File: src/rtl/alu_issue_ctrl.sv
// alu_issue_ctrl: multi-cycle R-type issue controller feeding the ALU.
// Flow per instruction: IDLE -> DECODE -> EXEC -> WB -> IDLE (one op per 4 cycles).
// Optional feature macro: ALU_ILLEGAL_TRAP_EN
//   defined   : an illegal word parks the controller in TRAP with a sticky illegal flag
//   undefined : an illegal word is dropped as a NOP with a one-cycle illegal pulse
module alu_issue_ctrl #(
  parameter int DATA_W = 32,
  parameter int REG_AW = 5
) (
  input  logic              clk,
  input  logic              rst_n,
  input  logic              instr_valid,
  output logic              instr_ready,
  input  logic [31:0]       instr,
  output logic [REG_AW-1:0] rs_addr,
  output logic [REG_AW-1:0] rt_addr,
  input  logic [DATA_W-1:0] rs_data,
  input  logic [DATA_W-1:0] rt_data,
  output logic [DATA_W-1:0] alu_src1,
  output logic [DATA_W-1:0] alu_src2,
  output logic [5:0]        alu_funct,
  output logic [4:0]        alu_shamt,
  input  logic [DATA_W-1:0] alu_result,
  input  logic              alu_zero,
  output logic              wb_en,
  output logic [REG_AW-1:0] wb_addr,
  output logic [DATA_W-1:0] wb_data,
  output logic              zero_flag,
  output logic              illegal
);

  localparam logic [5:0] FN_ADD = 6'b001001;
  localparam logic [5:0] FN_SUB = 6'b001010;
  localparam logic [5:0] FN_OR  = 6'b010010;
  localparam logic [5:0] FN_SRL = 6'b100010;

  typedef enum logic [2:0] {
    ST_IDLE   = 3'd0,
    ST_DECODE = 3'd1,
    ST_EXEC   = 3'd2,
    ST_WB     = 3'd3,
    ST_TRAP   = 3'd4
  } state_t;

  // Only R-type words with one of the four supported functs may reach the ALU.
  function automatic logic is_legal(input logic [31:0] word);
    logic ok;
    ok = 1'b0;
    if (word[31:26] == 6'b000000) begin
      case (word[5:0])
        FN_ADD, FN_SUB, FN_OR, FN_SRL: ok = 1'b1;
        default:                       ok = 1'b0;
      endcase
    end else begin
      ok = 1'b0;
    end
    return ok;
  endfunction

  state_t              state_r;
  state_t              state_s;
  logic [31:0]         instr_r;
  logic                accept_s;
  logic                legal_s;
  logic [REG_AW-1:0]   rd_s;
  logic                instr_ready_s;
  logic [DATA_W-1:0]   alu_src1_r;
  logic [DATA_W-1:0]   alu_src2_r;
  logic [5:0]          alu_funct_r;
  logic [4:0]          alu_shamt_r;
  logic                wb_en_r;
  logic [REG_AW-1:0]   wb_addr_r;
  logic [DATA_W-1:0]   wb_data_r;
  logic                zero_flag_r;
  logic                illegal_r;

  assign accept_s = instr_valid && instr_ready_s;
  assign legal_s  = is_legal(instr_r);
  assign rd_s     = REG_AW'(instr_r[15:11]);

  // Register-file addresses come straight from the latched word so they are valid in DECODE.
  assign rs_addr     = REG_AW'(instr_r[25:21]);
  assign rt_addr     = REG_AW'(instr_r[20:16]);
  assign instr_ready = instr_ready_s;
  assign alu_src1    = alu_src1_r;
  assign alu_src2    = alu_src2_r;
  assign alu_funct   = alu_funct_r;
  assign alu_shamt   = alu_shamt_r;
  assign wb_en       = wb_en_r;
  assign wb_addr     = wb_addr_r;
  assign wb_data     = wb_data_r;
  assign zero_flag   = zero_flag_r;
  assign illegal     = illegal_r;

  // State register; a reset in any state aborts the operation in flight.
  always_ff @(posedge clk) begin
    if (!rst_n) begin
      state_r <= ST_IDLE;
    end else begin
      state_r <= state_s;
    end
  end

  // Next-state logic for the issue sequence.
  always_comb begin
    state_s = state_r;
    case (state_r)
      ST_IDLE: begin
        if (accept_s) begin
          state_s = ST_DECODE;
        end else begin
          state_s = ST_IDLE;
        end
      end
      ST_DECODE: begin
        if (legal_s) begin
          state_s = ST_EXEC;
        end else begin
`ifdef ALU_ILLEGAL_TRAP_EN
          state_s = ST_TRAP;
`else
          state_s = ST_IDLE;
`endif
        end
      end
      ST_EXEC: state_s = ST_WB;
      ST_WB:   state_s = ST_IDLE;
`ifdef ALU_ILLEGAL_TRAP_EN
      ST_TRAP: state_s = ST_TRAP;
`else
      ST_TRAP: state_s = ST_IDLE;
`endif
      default: state_s = ST_IDLE;
    endcase
  end

  // Handshake output: the controller only takes a new word while idle.
  always_comb begin
    instr_ready_s = 1'b0;
    if (state_r == ST_IDLE) begin
      instr_ready_s = 1'b1;
    end else begin
      instr_ready_s = 1'b0;
    end
  end

  // Datapath registers: instruction latch, ALU operand drive, result capture and flags.
  always_ff @(posedge clk) begin
    if (!rst_n) begin
      instr_r     <= 32'h0000_0000;
      alu_src1_r  <= {DATA_W{1'b0}};
      alu_src2_r  <= {DATA_W{1'b0}};
      alu_funct_r <= 6'b000000;
      alu_shamt_r <= 5'b00000;
      wb_en_r     <= 1'b0;
      wb_addr_r   <= {REG_AW{1'b0}};
      wb_data_r   <= {DATA_W{1'b0}};
      zero_flag_r <= 1'b0;
      illegal_r   <= 1'b0;
    end else begin
      wb_en_r <= 1'b0;
      // Legality is registered with the word so the flag is visible during DECODE itself.
      if (accept_s) begin
        instr_r   <= instr;
        illegal_r <= !is_legal(instr);
      end else begin
`ifdef ALU_ILLEGAL_TRAP_EN
        illegal_r <= illegal_r;
`else
        illegal_r <= 1'b0;
`endif
      end
      // Operands are loaded at the end of DECODE and held stable through EXEC and beyond.
      if ((state_r == ST_DECODE) && legal_s) begin
        alu_src1_r  <= rs_data;
        alu_src2_r  <= rt_data;
        alu_funct_r <= instr_r[5:0];
        alu_shamt_r <= instr_r[10:6];
      end
      // The ALU answer is sampled at the end of EXEC; $0 is never written back.
      if (state_r == ST_EXEC) begin
        zero_flag_r <= alu_zero;
        if (rd_s != {REG_AW{1'b0}}) begin
          wb_en_r   <= 1'b1;
          wb_addr_r <= rd_s;
          wb_data_r <= alu_result;
        end
      end
    end
  end

endmodule

File: config.mk
export PLATFORM = ihp-sg13g2
export DESIGN_NAME = alu_issue_ctrl
export DESIGN_NICKNAME = d
export VERILOG_FILES = /design/src/rtl/alu_issue_ctrl.sv
export SDC_FILE = /design/constraint.sdc
export NUM_CORES = 1
export LEC_CHECK = 0
export ABC_CLOCK_PERIOD_IN_PS = 3500
export BUFFER_PORTS_ARGS = -buffer_cell sg13g2_buf_2
export CELL_PAD_IN_SITES_DETAIL_PLACEMENT = 1
export CELL_PAD_IN_SITES_GLOBAL_PLACEMENT = 1
export CORE_ASPECT_RATIO = 0.75
export CORE_MARGIN = 24
export CORE_UTILIZATION = 40
export DETAILED_ROUTE_END_ITERATION = 8
export GPL_TIMING_DRIVEN = 0
export HOLD_SLACK_MARGIN = 0.15
export PLACE_DENSITY = 0.85
export SLEW_MARGIN = 10
export SYNTH_ARGS = -nofsm -noshare
export SYNTH_HDL_FRONTEND = slang
export SYNTH_SLANG_ARGS = --single-unit
File: constraint.sdc
create_clock -name clk -period 3.5 [get_ports clk]
set_input_delay 0.7 -clock clk [delete_from_list [all_inputs] [get_ports clk]]
set_output_delay 0.7 -clock clk [all_outputs]
set_load 0.03 [all_outputs]
==> results.toml, run 1 <==
[status]
outcome = "finished with violations"
violations = "max-fanout violations"

[clocking]
clk_latency_ns = 0.37
clk_path_buf_depth = 3
postCtsSetupBuffers = 0
cts_tree = "done"
cts_resized = 0
clockRootBuffer = "buf_8"
clock_sinks = 149
numCtsBuffers = 49
cts_max_level = 5
holdBufCountCts = 0
clk_pin_slew_ns = 0.03

[cells_and_area]
area_growth_pct = 40.06
antenna_cells = 0
mostFrequentLayoutCells = "buf_2 (258), and2_1 (173), dfrbpq_1 (149), tiehi (149), mux2_1 (103)"
fin_nets = 1275
drive_gt1_frac = 0.2951
final_common_cell = "buf_2"
num-fill-cells = 2063
fin_area_mm2 = 0.01845

[sta]
slew_viol_final = 0
drv_fanout = 1
clock.fmax_ghz = 0.4495
fin_crit_ns = 2.224
finalSetupTns_ns = 0
fin_ws_ns = 1.276
hold_violations = 0
setup_viol_count_final = 0
tightest_slew_ns = 0.5757
rsz0062_at_grt = "false"
finalClockSkew_ns = 0.006243
relSlewSlack = 0.7704
fin_crit_sh = 0.6356

[drt]
viasPerCell = 5.021
top_layer_used = "Metal4"
avgRoutedWirePerCell_um = 30.94
drt-initial-drc-count = 194
drtAntennaViolNets = 0
wl_metal3_mm = 15.64
dr_wl_metal4_um = 346
drc = 0
wl_metal2_mm = 19.65
num_vias = 5784
drt-pass1-iter-count = 4
wl_mm = 35.64

[global_route]
track_usage = 0.08878
grt_pass1_vias = 6650
grt_pass1_wl_mm = 52.08
grt_max_degree = 17
antenna_found_initial = 0
overflow = 0

[worst_setup_path]
crit_path_cell_trace = "xnor2_1 -> nor4_2 -> and4_1 -> buf_8 -> nor2b_2 -> buf_16 -> buf_1 -> buf_16 -> buf_1 -> mux2_1"
crit_path_max_incr_delay_ns = 0.45
crit_type = "reg2reg"
slowest_stage = "buf_1"
worstSetupStartpoint = "instr_r[1]$_SDFFE_PN0P_"
reg2reg_from = "instr_r[1]$_SDFFE_PN0P_"
cp-end-kind = "register"
critPathRequiredTime_ns = 3.75
crit_fanout = 8
start_kind = "register"
cp.arrival_ns = 2.47

[synthesis]
ys_types = 31
synth-main-ff-cell = "dfrbpq_1"
synth_top_area_frac = 0.5540
synth_area_per_cell_um2 = 20.46
yosys-top-cells-area = "dfrbpq_1 (55%), mux2_1 (14%), and2_1 (12%), buf_8 (2.9%), a21oi_1 (2.8%)"
ys_seq_area_frac = 0.5540
yosysWarnings = 1
synth-seq-cells = 149
synth_top_area_cell = "dfrbpq_1"
syn_area_mm2 = 0.01318
netlist_instances = 644

[die]
fp.coreArea_mm2 = 0.03164
n_tap_cell = 0
die_w_um = 257.6
dieHeight_um = 205.2
die_area_mm2 = 0.05285
io_pins = 258
rows = 40
initial_core_util = 0.4164

[job]
max-cap-violations = 0

[place]
dp_slack_ns = 0.8899
place_hpwl_mm = 28.62
place_area_mm2 = 0.01689
gp_congestion = 0.5523
portBuffers = 255

[power]
p_per_area_mw_per_mm2 = 247.1
p_leak_nw = 854.5
peakVddDrop_mv = 2.556

[worst_hold_path]
min-delay-start = "alu_funct[2]$_SDFFE_PN0P_"
hold_path.class = "reg2reg"
-- final timing paths --
path	cells past startpoint	end	slack [ns]
min	1	alu_funct[2]$_SDFFE_PN0P_	0.29
min reg2reg	1	alu_funct[2]$_SDFFE_PN0P_	0.29
max	10	alu_shamt[3]$_SDFFE_PN0P_	1.28
max reg2reg	10	alu_shamt[3]$_SDFFE_PN0P_	1.28
-- critical path: cells and delay by family, from the launching register on --
| family | cells | cell delay, ns |
|---|---|---|
| buf+inv | 5 | 1.08 |
| xor+xnor | 1 | 0.12 |
| mux | 1 | 0.23 |
| flops | 1 | 0.21 |
| simple gates | 3 | 0.47 |
-- power breakdown --
part	total [mW]	switching, mW	internal, mW
logic	0.228	0.122	0.105
registers	2.35	0.0112	2.34
clock network	1.98	0.617	1.36
-- cells by family (layout without fill, tap and decap cells) --
family / count (synthesis) / count (layout) / share of synthesized area
simple gates: 278 / 278 / 0.1874
flops: 149 / 149 / 0.5540
other cells: 1 / 149 / 0.0005508
buf+inv: 63 / 423 / 0.08028
xor+xnor: 2 / 2 / 0.002203
compound gates: 48 / 48 / 0.03373
mux: 103 / 103 / 0.1418
-- per-layer routing --
layer | global-route usage | vias up
Metal1 | - | 3121
Metal2 | 0.2180 | 2618
Metal3 | 0.1445 | 45
Metal4 | 0 | 0
Metal5 | 0 | -
-- through the flow --
step           total power [mW]  hold WS, ns  instances    util
6_report                  4.560       0.2873       1152  0.5832
3_3_place_gp              2.575       0.2687       1047  0.5235
5_1_grt                   4.694       0.3074       1152  0.5832
3_5_place_dp              2.593       0.2877       1092  0.5338
2_1_floorplan             2.490       0.2625        792       -
4_1_cts                   4.578       0.2947       1152  0.5832
-- area by class of cell --
cell class                      instances  area (um^2)  area share
Buffer                                 60         1036     0.05614
Clock buffer                           49         1504     0.08151
Clock inverter                         11        59.88    0.003245
Inverter                                3        21.77    0.001180
Multi-Input combinational cell        431         4812      0.2607
Sequential cell                       149         7299      0.3955
Tie cell                              149         1081     0.05860
Timing Repair Buffer                  300         2640      0.1431
-- sequential cells by signal (all words and copies together) (netlist names) --
name       flops
alu_src1      32
alu_src2      32
instr_r       32
wb_data       32
alu_funct      6
alu_shamt      5
wb_addr        5
state_r        2
illegal        1
wb_en          1
zero_flag      1
-- synthesized netlist by cell type, types with 2 or more instances --
| cell | number |
|---|---|
| o21ai_1 | 5 |
| xnor2_1 | 2 |
| mux2_1 | 103 |
| nand2_1 | 46 |
| dfrbpq_1 | 149 |
| inv_1 | 2 |
| nor2_1 | 8 |
| nor4_1 | 3 |
| nand4_1 | 2 |
| nor2b_1 | 2 |
| buf_8 | 16 |
| and2_1 | 173 |
| a22oi_1 | 2 |
| buf_1 | 29 |
| nor3_1 | 2 |
| buf_16 | 8 |
| buf_4 | 4 |
| a21oi_1 | 40 |
| buf_2 | 3 |
| nand3_1 | 34 |
No activity file was read; power rests on OpenSTA's default activity.
==> run 2: changes to the inputs <==
--- a/config.mk
+++ b/config.mk
@@ -5,13 +5,13 @@
 export SDC_FILE = /design/constraint.sdc
 export NUM_CORES = 1
 export LEC_CHECK = 0
-export ABC_CLOCK_PERIOD_IN_PS = 3500
+export ABC_CLOCK_PERIOD_IN_PS = 1850
 export BUFFER_PORTS_ARGS = -buffer_cell sg13g2_buf_2
 export CELL_PAD_IN_SITES_DETAIL_PLACEMENT = 1
 export CELL_PAD_IN_SITES_GLOBAL_PLACEMENT = 1
 export CORE_ASPECT_RATIO = 0.75
 export CORE_MARGIN = 24
-export CORE_UTILIZATION = 40
+export CORE_UTILIZATION = 38
 export DETAILED_ROUTE_END_ITERATION = 8
 export GPL_TIMING_DRIVEN = 0
 export HOLD_SLACK_MARGIN = 0.15
==> constraint.sdc (replaced) <==
create_clock -name clk -period 1.85 [get_ports clk]
set_input_delay 0.37 -clock clk [delete_from_list [all_inputs] [get_ports clk]]
set_output_delay 0.37 -clock clk [all_outputs]
set_load 0.03 [all_outputs]
==> run 2 against run 1 <==
- the flow still finishes with violations (max-fanout violations)
- first-iteration DRC count is 8.8% lower
- final cell count stayed put
- global-route usage is 0.48 points lower
- fmax is 30% higher
- clock skew is 0.00083 ns lower
- non-clock buffer count stayed put
- critical path type unchanged
- largest power group unchanged
==> results.toml, run 2 (synthesized netlist as in run 1, its figures left out) <==
[cells_and_area]
fin_cells = 1152
drive_gt1_frac = 0.3021
antenna_cells = 0
num-fill-cells = 2254
final_common_cell = "buf_2"
multi_input_area_mm2 = 0.004812
fin_area_mm2 = 0.01847
register_area_mm2 = 0.007299
fin_nets = 1275
area_growth_pct = 40.21
mostFrequentLayoutCells = "buf_2 (265), and2_1 (173), dfrbpq_1 (149), tiehi (149), mux2_1 (103)"

[power]
p_per_area_mw_per_mm2 = 466.9
p_total_mw = 8.625
p_leak_nw = 1003
peakVddDrop_mv = 5.256

[drt]
drt-pass1-iter-count = 4
avgRoutedWirePerCell_um = 30.41
wl_mm = 35.04
drc = 0
num_vias = 5702
viasPerCell = 4.950
drtAntennaViolNets = 0
drt-initial-drc-count = 177

[global_route]
track_usage = 0.08394
overflow = 0
grt_pass1_wl_mm = 51.85
grt_max_degree = 17
antenna_found_initial = 0
grt_pass1_vias = 6486

[sta]
drv_fanout = 1
clock.fmax_ghz = 0.5827
setup_viol_count_final = 0
hold_violations = 0
finalClockSkew_ns = 0.005410
fin_crit_sh = 0.9277
rsz0062_at_grt = "false"
relSlewSlack = 0.8684
fin_ws_ns = 0.1337
tightest_slew_ns = 0.3300
fin_crit_ns = 1.716
slew_viol_final = 0

[worst_setup_path]
cp_common_cell = "buf_1"
slowest_stage = "or4_1"
crit_type = "reg2reg"
start_kind = "register"
cp_top_family = "buffers and inverters"
cp_num_buf_inv = 5
cp.arrival_ns = 1.96
crit_fanout = 8
crit_path_cell_trace = "or4_1 -> o21ai_1 -> buf_1 -> buf_8 -> buf_2 -> buf_4 -> buf_1 -> mux2_1 -> and2_1"
crit_path_max_incr_delay_ns = 0.22
cp-end-kind = "register"
reg2reg_from = "instr_r[13]$_SDFFE_PN0P_"
worstSetupStartpoint = "instr_r[13]$_SDFFE_PN0P_"
critPathRequiredTime_ns = 2.10
rrSetupSlack_ns = 0.13

[worst_hold_path]
hold_path.class = "in2reg"
min-delay-start = "alu_zero"

[die]
n_tap_cell = 0
dieHeight_um = 209.3
fp.coreArea_mm2 = 0.03406
io_pins = 258
initial_core_util = 0.3868
die_area_mm2 = 0.05504
rows = 42
die_w_um = 263.0

[place]
place_area_mm2 = 0.01689
portBuffers = 255
gp_congestion = 0.5633
dp_slack_ns = -0.4292
place_hpwl_mm = 28.44
dp.cells = 1092

[status]
outcome = "finished with violations"
violations = "max-fanout violations"

[clocking]
numCtsBuffers = 49
clk_pin_slew_ns = 0.03
cts_tree = "done"
clockRootBuffer = "buf_8"
clk_path_buf_depth = 3
clock_sinks = 149
holdBufCountCts = 0
cts_max_level = 5
postCtsSetupBuffers = 0
clk_latency_ns = 0.37

[job]
max-cap-violations = 0
run 2: cell count changes in the layout (fill, tap and decap cells not counted):
cell,change
buf_4,+1
buf_1,-8
buf_2,+7
run 2: worst paths after layout:
| path | end | cells past startpoint |
|---|---|---|
| worst max-delay path | wb_data[22]$_SDFFE_PN0P_ | 9 |
| worst min-delay path | zero_flag$_SDFFE_PN0P_ | 3 |
| worst max register to register | wb_data[22]$_SDFFE_PN0P_ | 9 |
| worst min register to register | alu_funct[2]$_SDFFE_PN0P_ | 1 |
run 2: through the flow:
step | utilization | hold WS [ns] | TNS, ns
3_3_place_gp | 0.4863 | 0.2684 | 0
4_1_cts | 0.5421 | 0.1572 | 0
6_report | 0.5423 | 0.1751 | 0
2_1_floorplan | - | 0.2625 | 0
3_5_place_dp | 0.4958 | 0.2723 | -21.58
5_1_grt | 0.5423 | 0.1502 | 0
run 2: final cells by class:
class                   instances  share of cell area
inverters                       3            0.001179
plain buffers                  60             0.05608
repair buffers                300              0.1440
clock inverters                11            0.003241
multi-input cells             431              0.2605
flip-flops and latches        149              0.3951
tie cells                     149             0.05853
clock buffers                  49             0.08142
run 2: what timing repair did:
action,CTS,global route
endpoints found under the setup margin,58,30
resized for setup,5,4
pin swaps,0,0
run 2: worst register-to-register path: cells and delay by family (launching register included):
| kind | cells | stage delay, ns |
|---|---|---|
| flip-flops | 1 | 0.20 |
| multiplexers | 1 | 0.22 |
| buffers and inverters | 5 | 0.73 |
| AND/OR/NAND/NOR | 2 | 0.31 |
| AO/OA/AOI/OAI | 1 | 0.15 |
run 2: layer usage:
layer	vias up	wire length [um]	GRT usage
Metal5	-	0	0
Metal4	0	147	0
Metal3	43	14840	0.1310
Metal2	2549	20060	0.2130
Metal1	3110	-	-
run 2: power breakdown:
part | internal [mW] | switching (mW) | total, mW
registers | 4.43 | 0.0204 | 4.45
logic | 0.199 | 0.227 | 0.425
clock network | 2.58 | 1.17 | 3.75
==> run 3: changes to the inputs <==
--- a/config.mk
+++ b/config.mk
@@ -13,9 +13,9 @@
 export CORE_MARGIN = 24
 export CORE_UTILIZATION = 38
 export DETAILED_ROUTE_END_ITERATION = 8
-export GPL_TIMING_DRIVEN = 0
 export HOLD_SLACK_MARGIN = 0.15
 export PLACE_DENSITY = 0.85
+export SKIP_LAST_GASP = 1
 export SLEW_MARGIN = 10
 export SYNTH_ARGS = -nofsm -noshare
 export SYNTH_HDL_FRONTEND = slang
==> run 3 against run 2 <==
- critical path type unchanged
- via count fell by 2.2%
- largest power group unchanged
- register-to-register slack improved by 0.15 ns
- final cell count fell by 1.6%
- the flow still finishes with violations (max-fanout violations)
- clock power barely moved
==> results.toml, run 3 (synthesized netlist as in run 1, its figures left out) <==
[worst_setup_path]
cp-end-kind = "register"
rrSetupSlack_ns = 0.28
crit_type = "reg2reg"
cp.arrival_ns = 1.81
start_kind = "register"
crit_fanout = 8
reg2reg_from = "instr_r[0]$_SDFFE_PN0P_"
rr_worst_depth = 8
rr_endpoint = "alu_shamt[0]$_SDFFE_PN0P_"
critPathRequiredTime_ns = 2.10

[global_route]
antenna_found_initial = 0
overflow = 0
track_usage = 0.07762
grt_pass1_vias = 6122
grt_max_degree = 17
grt_pass1_wl_mm = 48.02

[clocking]
cts_tree = "done"
clk_path_buf_depth = 3
cts_max_level = 5
clk_pin_slew_ns = 0.02
clockRootBuffer = "buf_8"
clock_sinks = 149
clk_latency_ns = 0.37
numCtsBuffers = 49

[cells_and_area]
area_growth_pct = 35.68
final_common_cell = "buf_2"
fin_nets = 1256
num-fill-cells = 2259
antenna_cells = 0
mostFrequentLayoutCells = "buf_2 (267), and2_1 (173), dfrbpq_1 (149), tiehi (149), mux2_1 (103)"
drive_gt1_frac = 0.2860

[die]
die_area_mm2 = 0.05504
dieHeight_um = 209.3
die_w_um = 263.0
io_pins = 258
initial_core_util = 0.3868
fp.coreArea_mm2 = 0.03406
rows = 42
n_tap_cell = 0

[worst_hold_path]
min-delay-start = "instr[24]"
holdPathEnd = "instr_r[24]$_SDFFE_PN0P_"
hold_depth = 3
hold_path.class = "in2reg"

[power]
p_per_area_mw_per_mm2 = 478.4
swShare = 0.1603
switchingPower_mw = 1.371
power_frac_comb = 0.045
peakVddDrop_mv = 7.676
p_int_mw = 7.180
p_leak_nw = 1027
pwr-share-seq = 0.520
p_total_mw = 8.552
clkPwrFrac = 0.435

[place]
place_hpwl_mm = 26.54
gp_congestion = 0.5623
portBuffers = 257

[sta]
rsz0062_at_grt = "false"
fin_crit_ns = 1.565
tightest_slew_ns = 0.3725
setup_viol_count_final = 0
hold_violations = 0
relSlewSlack = 0.8515
clock.fmax_ghz = 0.6388
fin_crit_sh = 0.8462
finalClockSkew_ns = 0.008514
slew_viol_final = 0
drv_fanout = 1
fin_hold_ws_ns = 0.1814
finalSetupTns_ns = 0

[job]
max-cap-violations = 0

[drt]
num_vias = 5575
dr_wl_metal4_um = 283
avgRoutedWirePerCell_um = 28.97
drt-initial-drc-count = 193
wl_metal2_mm = 19.33
drt-pass1-iter-count = 4
drc = 0
wl_metal3_mm = 13.21
viasPerCell = 4.921
drtAntennaViolNets = 0
wl_mm = 32.82

[status]
outcome = "finished with violations"
violations = "max-fanout violations"
==> run 3: changes by cell type in the layout (fill, tap and decap cells not counted), sizes merged <==
cell         delta
dlygate4sd3    +10
buf            -29
==> run 3: per-layer routing <==
metal	up-vias	GRT usage	part of all wire
Metal5	-	0	0
Metal1	3071	-	-
Metal2	2461	0.2039	0.59
Metal3	43	0.1156	0.40
Metal4	0	0	0.0086
==> run 3: worst max-delay path by stage <==
stage,endpoint,from,slack [ns],depth (start not counted)
after floorplan,alu_funct[0]$_SDFFE_PN0P_,instr_r[1]$_SDFFE_PN0P_,0.64,8
after global placement,alu_src1[8]$_SDFFE_PN0P_,instr_r[1]$_SDFFE_PN0P_,0.19,7
after detailed placement,alu_shamt[0]$_SDFFE_PN0P_,instr_r[0]$_SDFFE_PN0P_,0.15,7
after CTS,alu_shamt[0]$_SDFFE_PN0P_,instr_r[0]$_SDFFE_PN0P_,0.11,7
after global routing,alu_src1[17]$_SDFFE_PN0P_,instr_r[0]$_SDFFE_PN0P_,0.16,8
final,alu_shamt[0]$_SDFFE_PN0P_,instr_r[0]$_SDFFE_PN0P_,0.28,8
==> run 3: final cells by class <==
type                            count  area [um^2]  area share
Clock buffer                       49         1504     0.08414
Clock inverter                     11        59.88    0.003349
Inverter                            3        21.77    0.001218
Multi-Input combinational cell    431         4812      0.2692
Sequential cell                   149         7299      0.4083
Tie cell                          149         1081     0.06049
Timing Repair Buffer              341         3099      0.1733
==> run 3: through the flow <==
stage	cell area, um^2	instances	util	setup WS (ns)
final	17880	1133	0.5248	0.2846
after global routing	17880	1133	0.5248	0.1576
after CTS	17680	1121	0.5191	0.1099
after detailed placement	16120	1061	0.4732	0.1527
after global placement	16120	1061	0.4732	0.1926
after floorplan	14250	792	-	0.6411
==> run 3: what timing repair did <==
item | in CTS | in global routing
setup buffers | 0 | 2
endpoints found under the hold margin | 0 | 10
gates resized for setup | 0 | 0
setup endpoints to repair | 0 | 8
hold buffers | 0 | 10
==> run 3: power by group through the flow <==
stage               Combinational (mW)  Clock (mW)  Sequential (mW)
floorplan                        0.226           0             4.49
global placement                 0.357           0             4.48
detailed placement               0.367           0             4.48
CTS                              0.371        3.77             4.45
global route                     0.428        3.94             4.45
finish                           0.387        3.72             4.45
==> run 3: worst max-delay path, stage by stage, from the launching register on <==
cell and delay [ns]:
dfrbpq_1 0.20, xnor2_1 0.13, nor4_2 0.11, and4_1 0.24, nor2b_2 0.15, buf_8 0.10
buf_8 0.08, buf_1 0.21, mux2_1 0.22
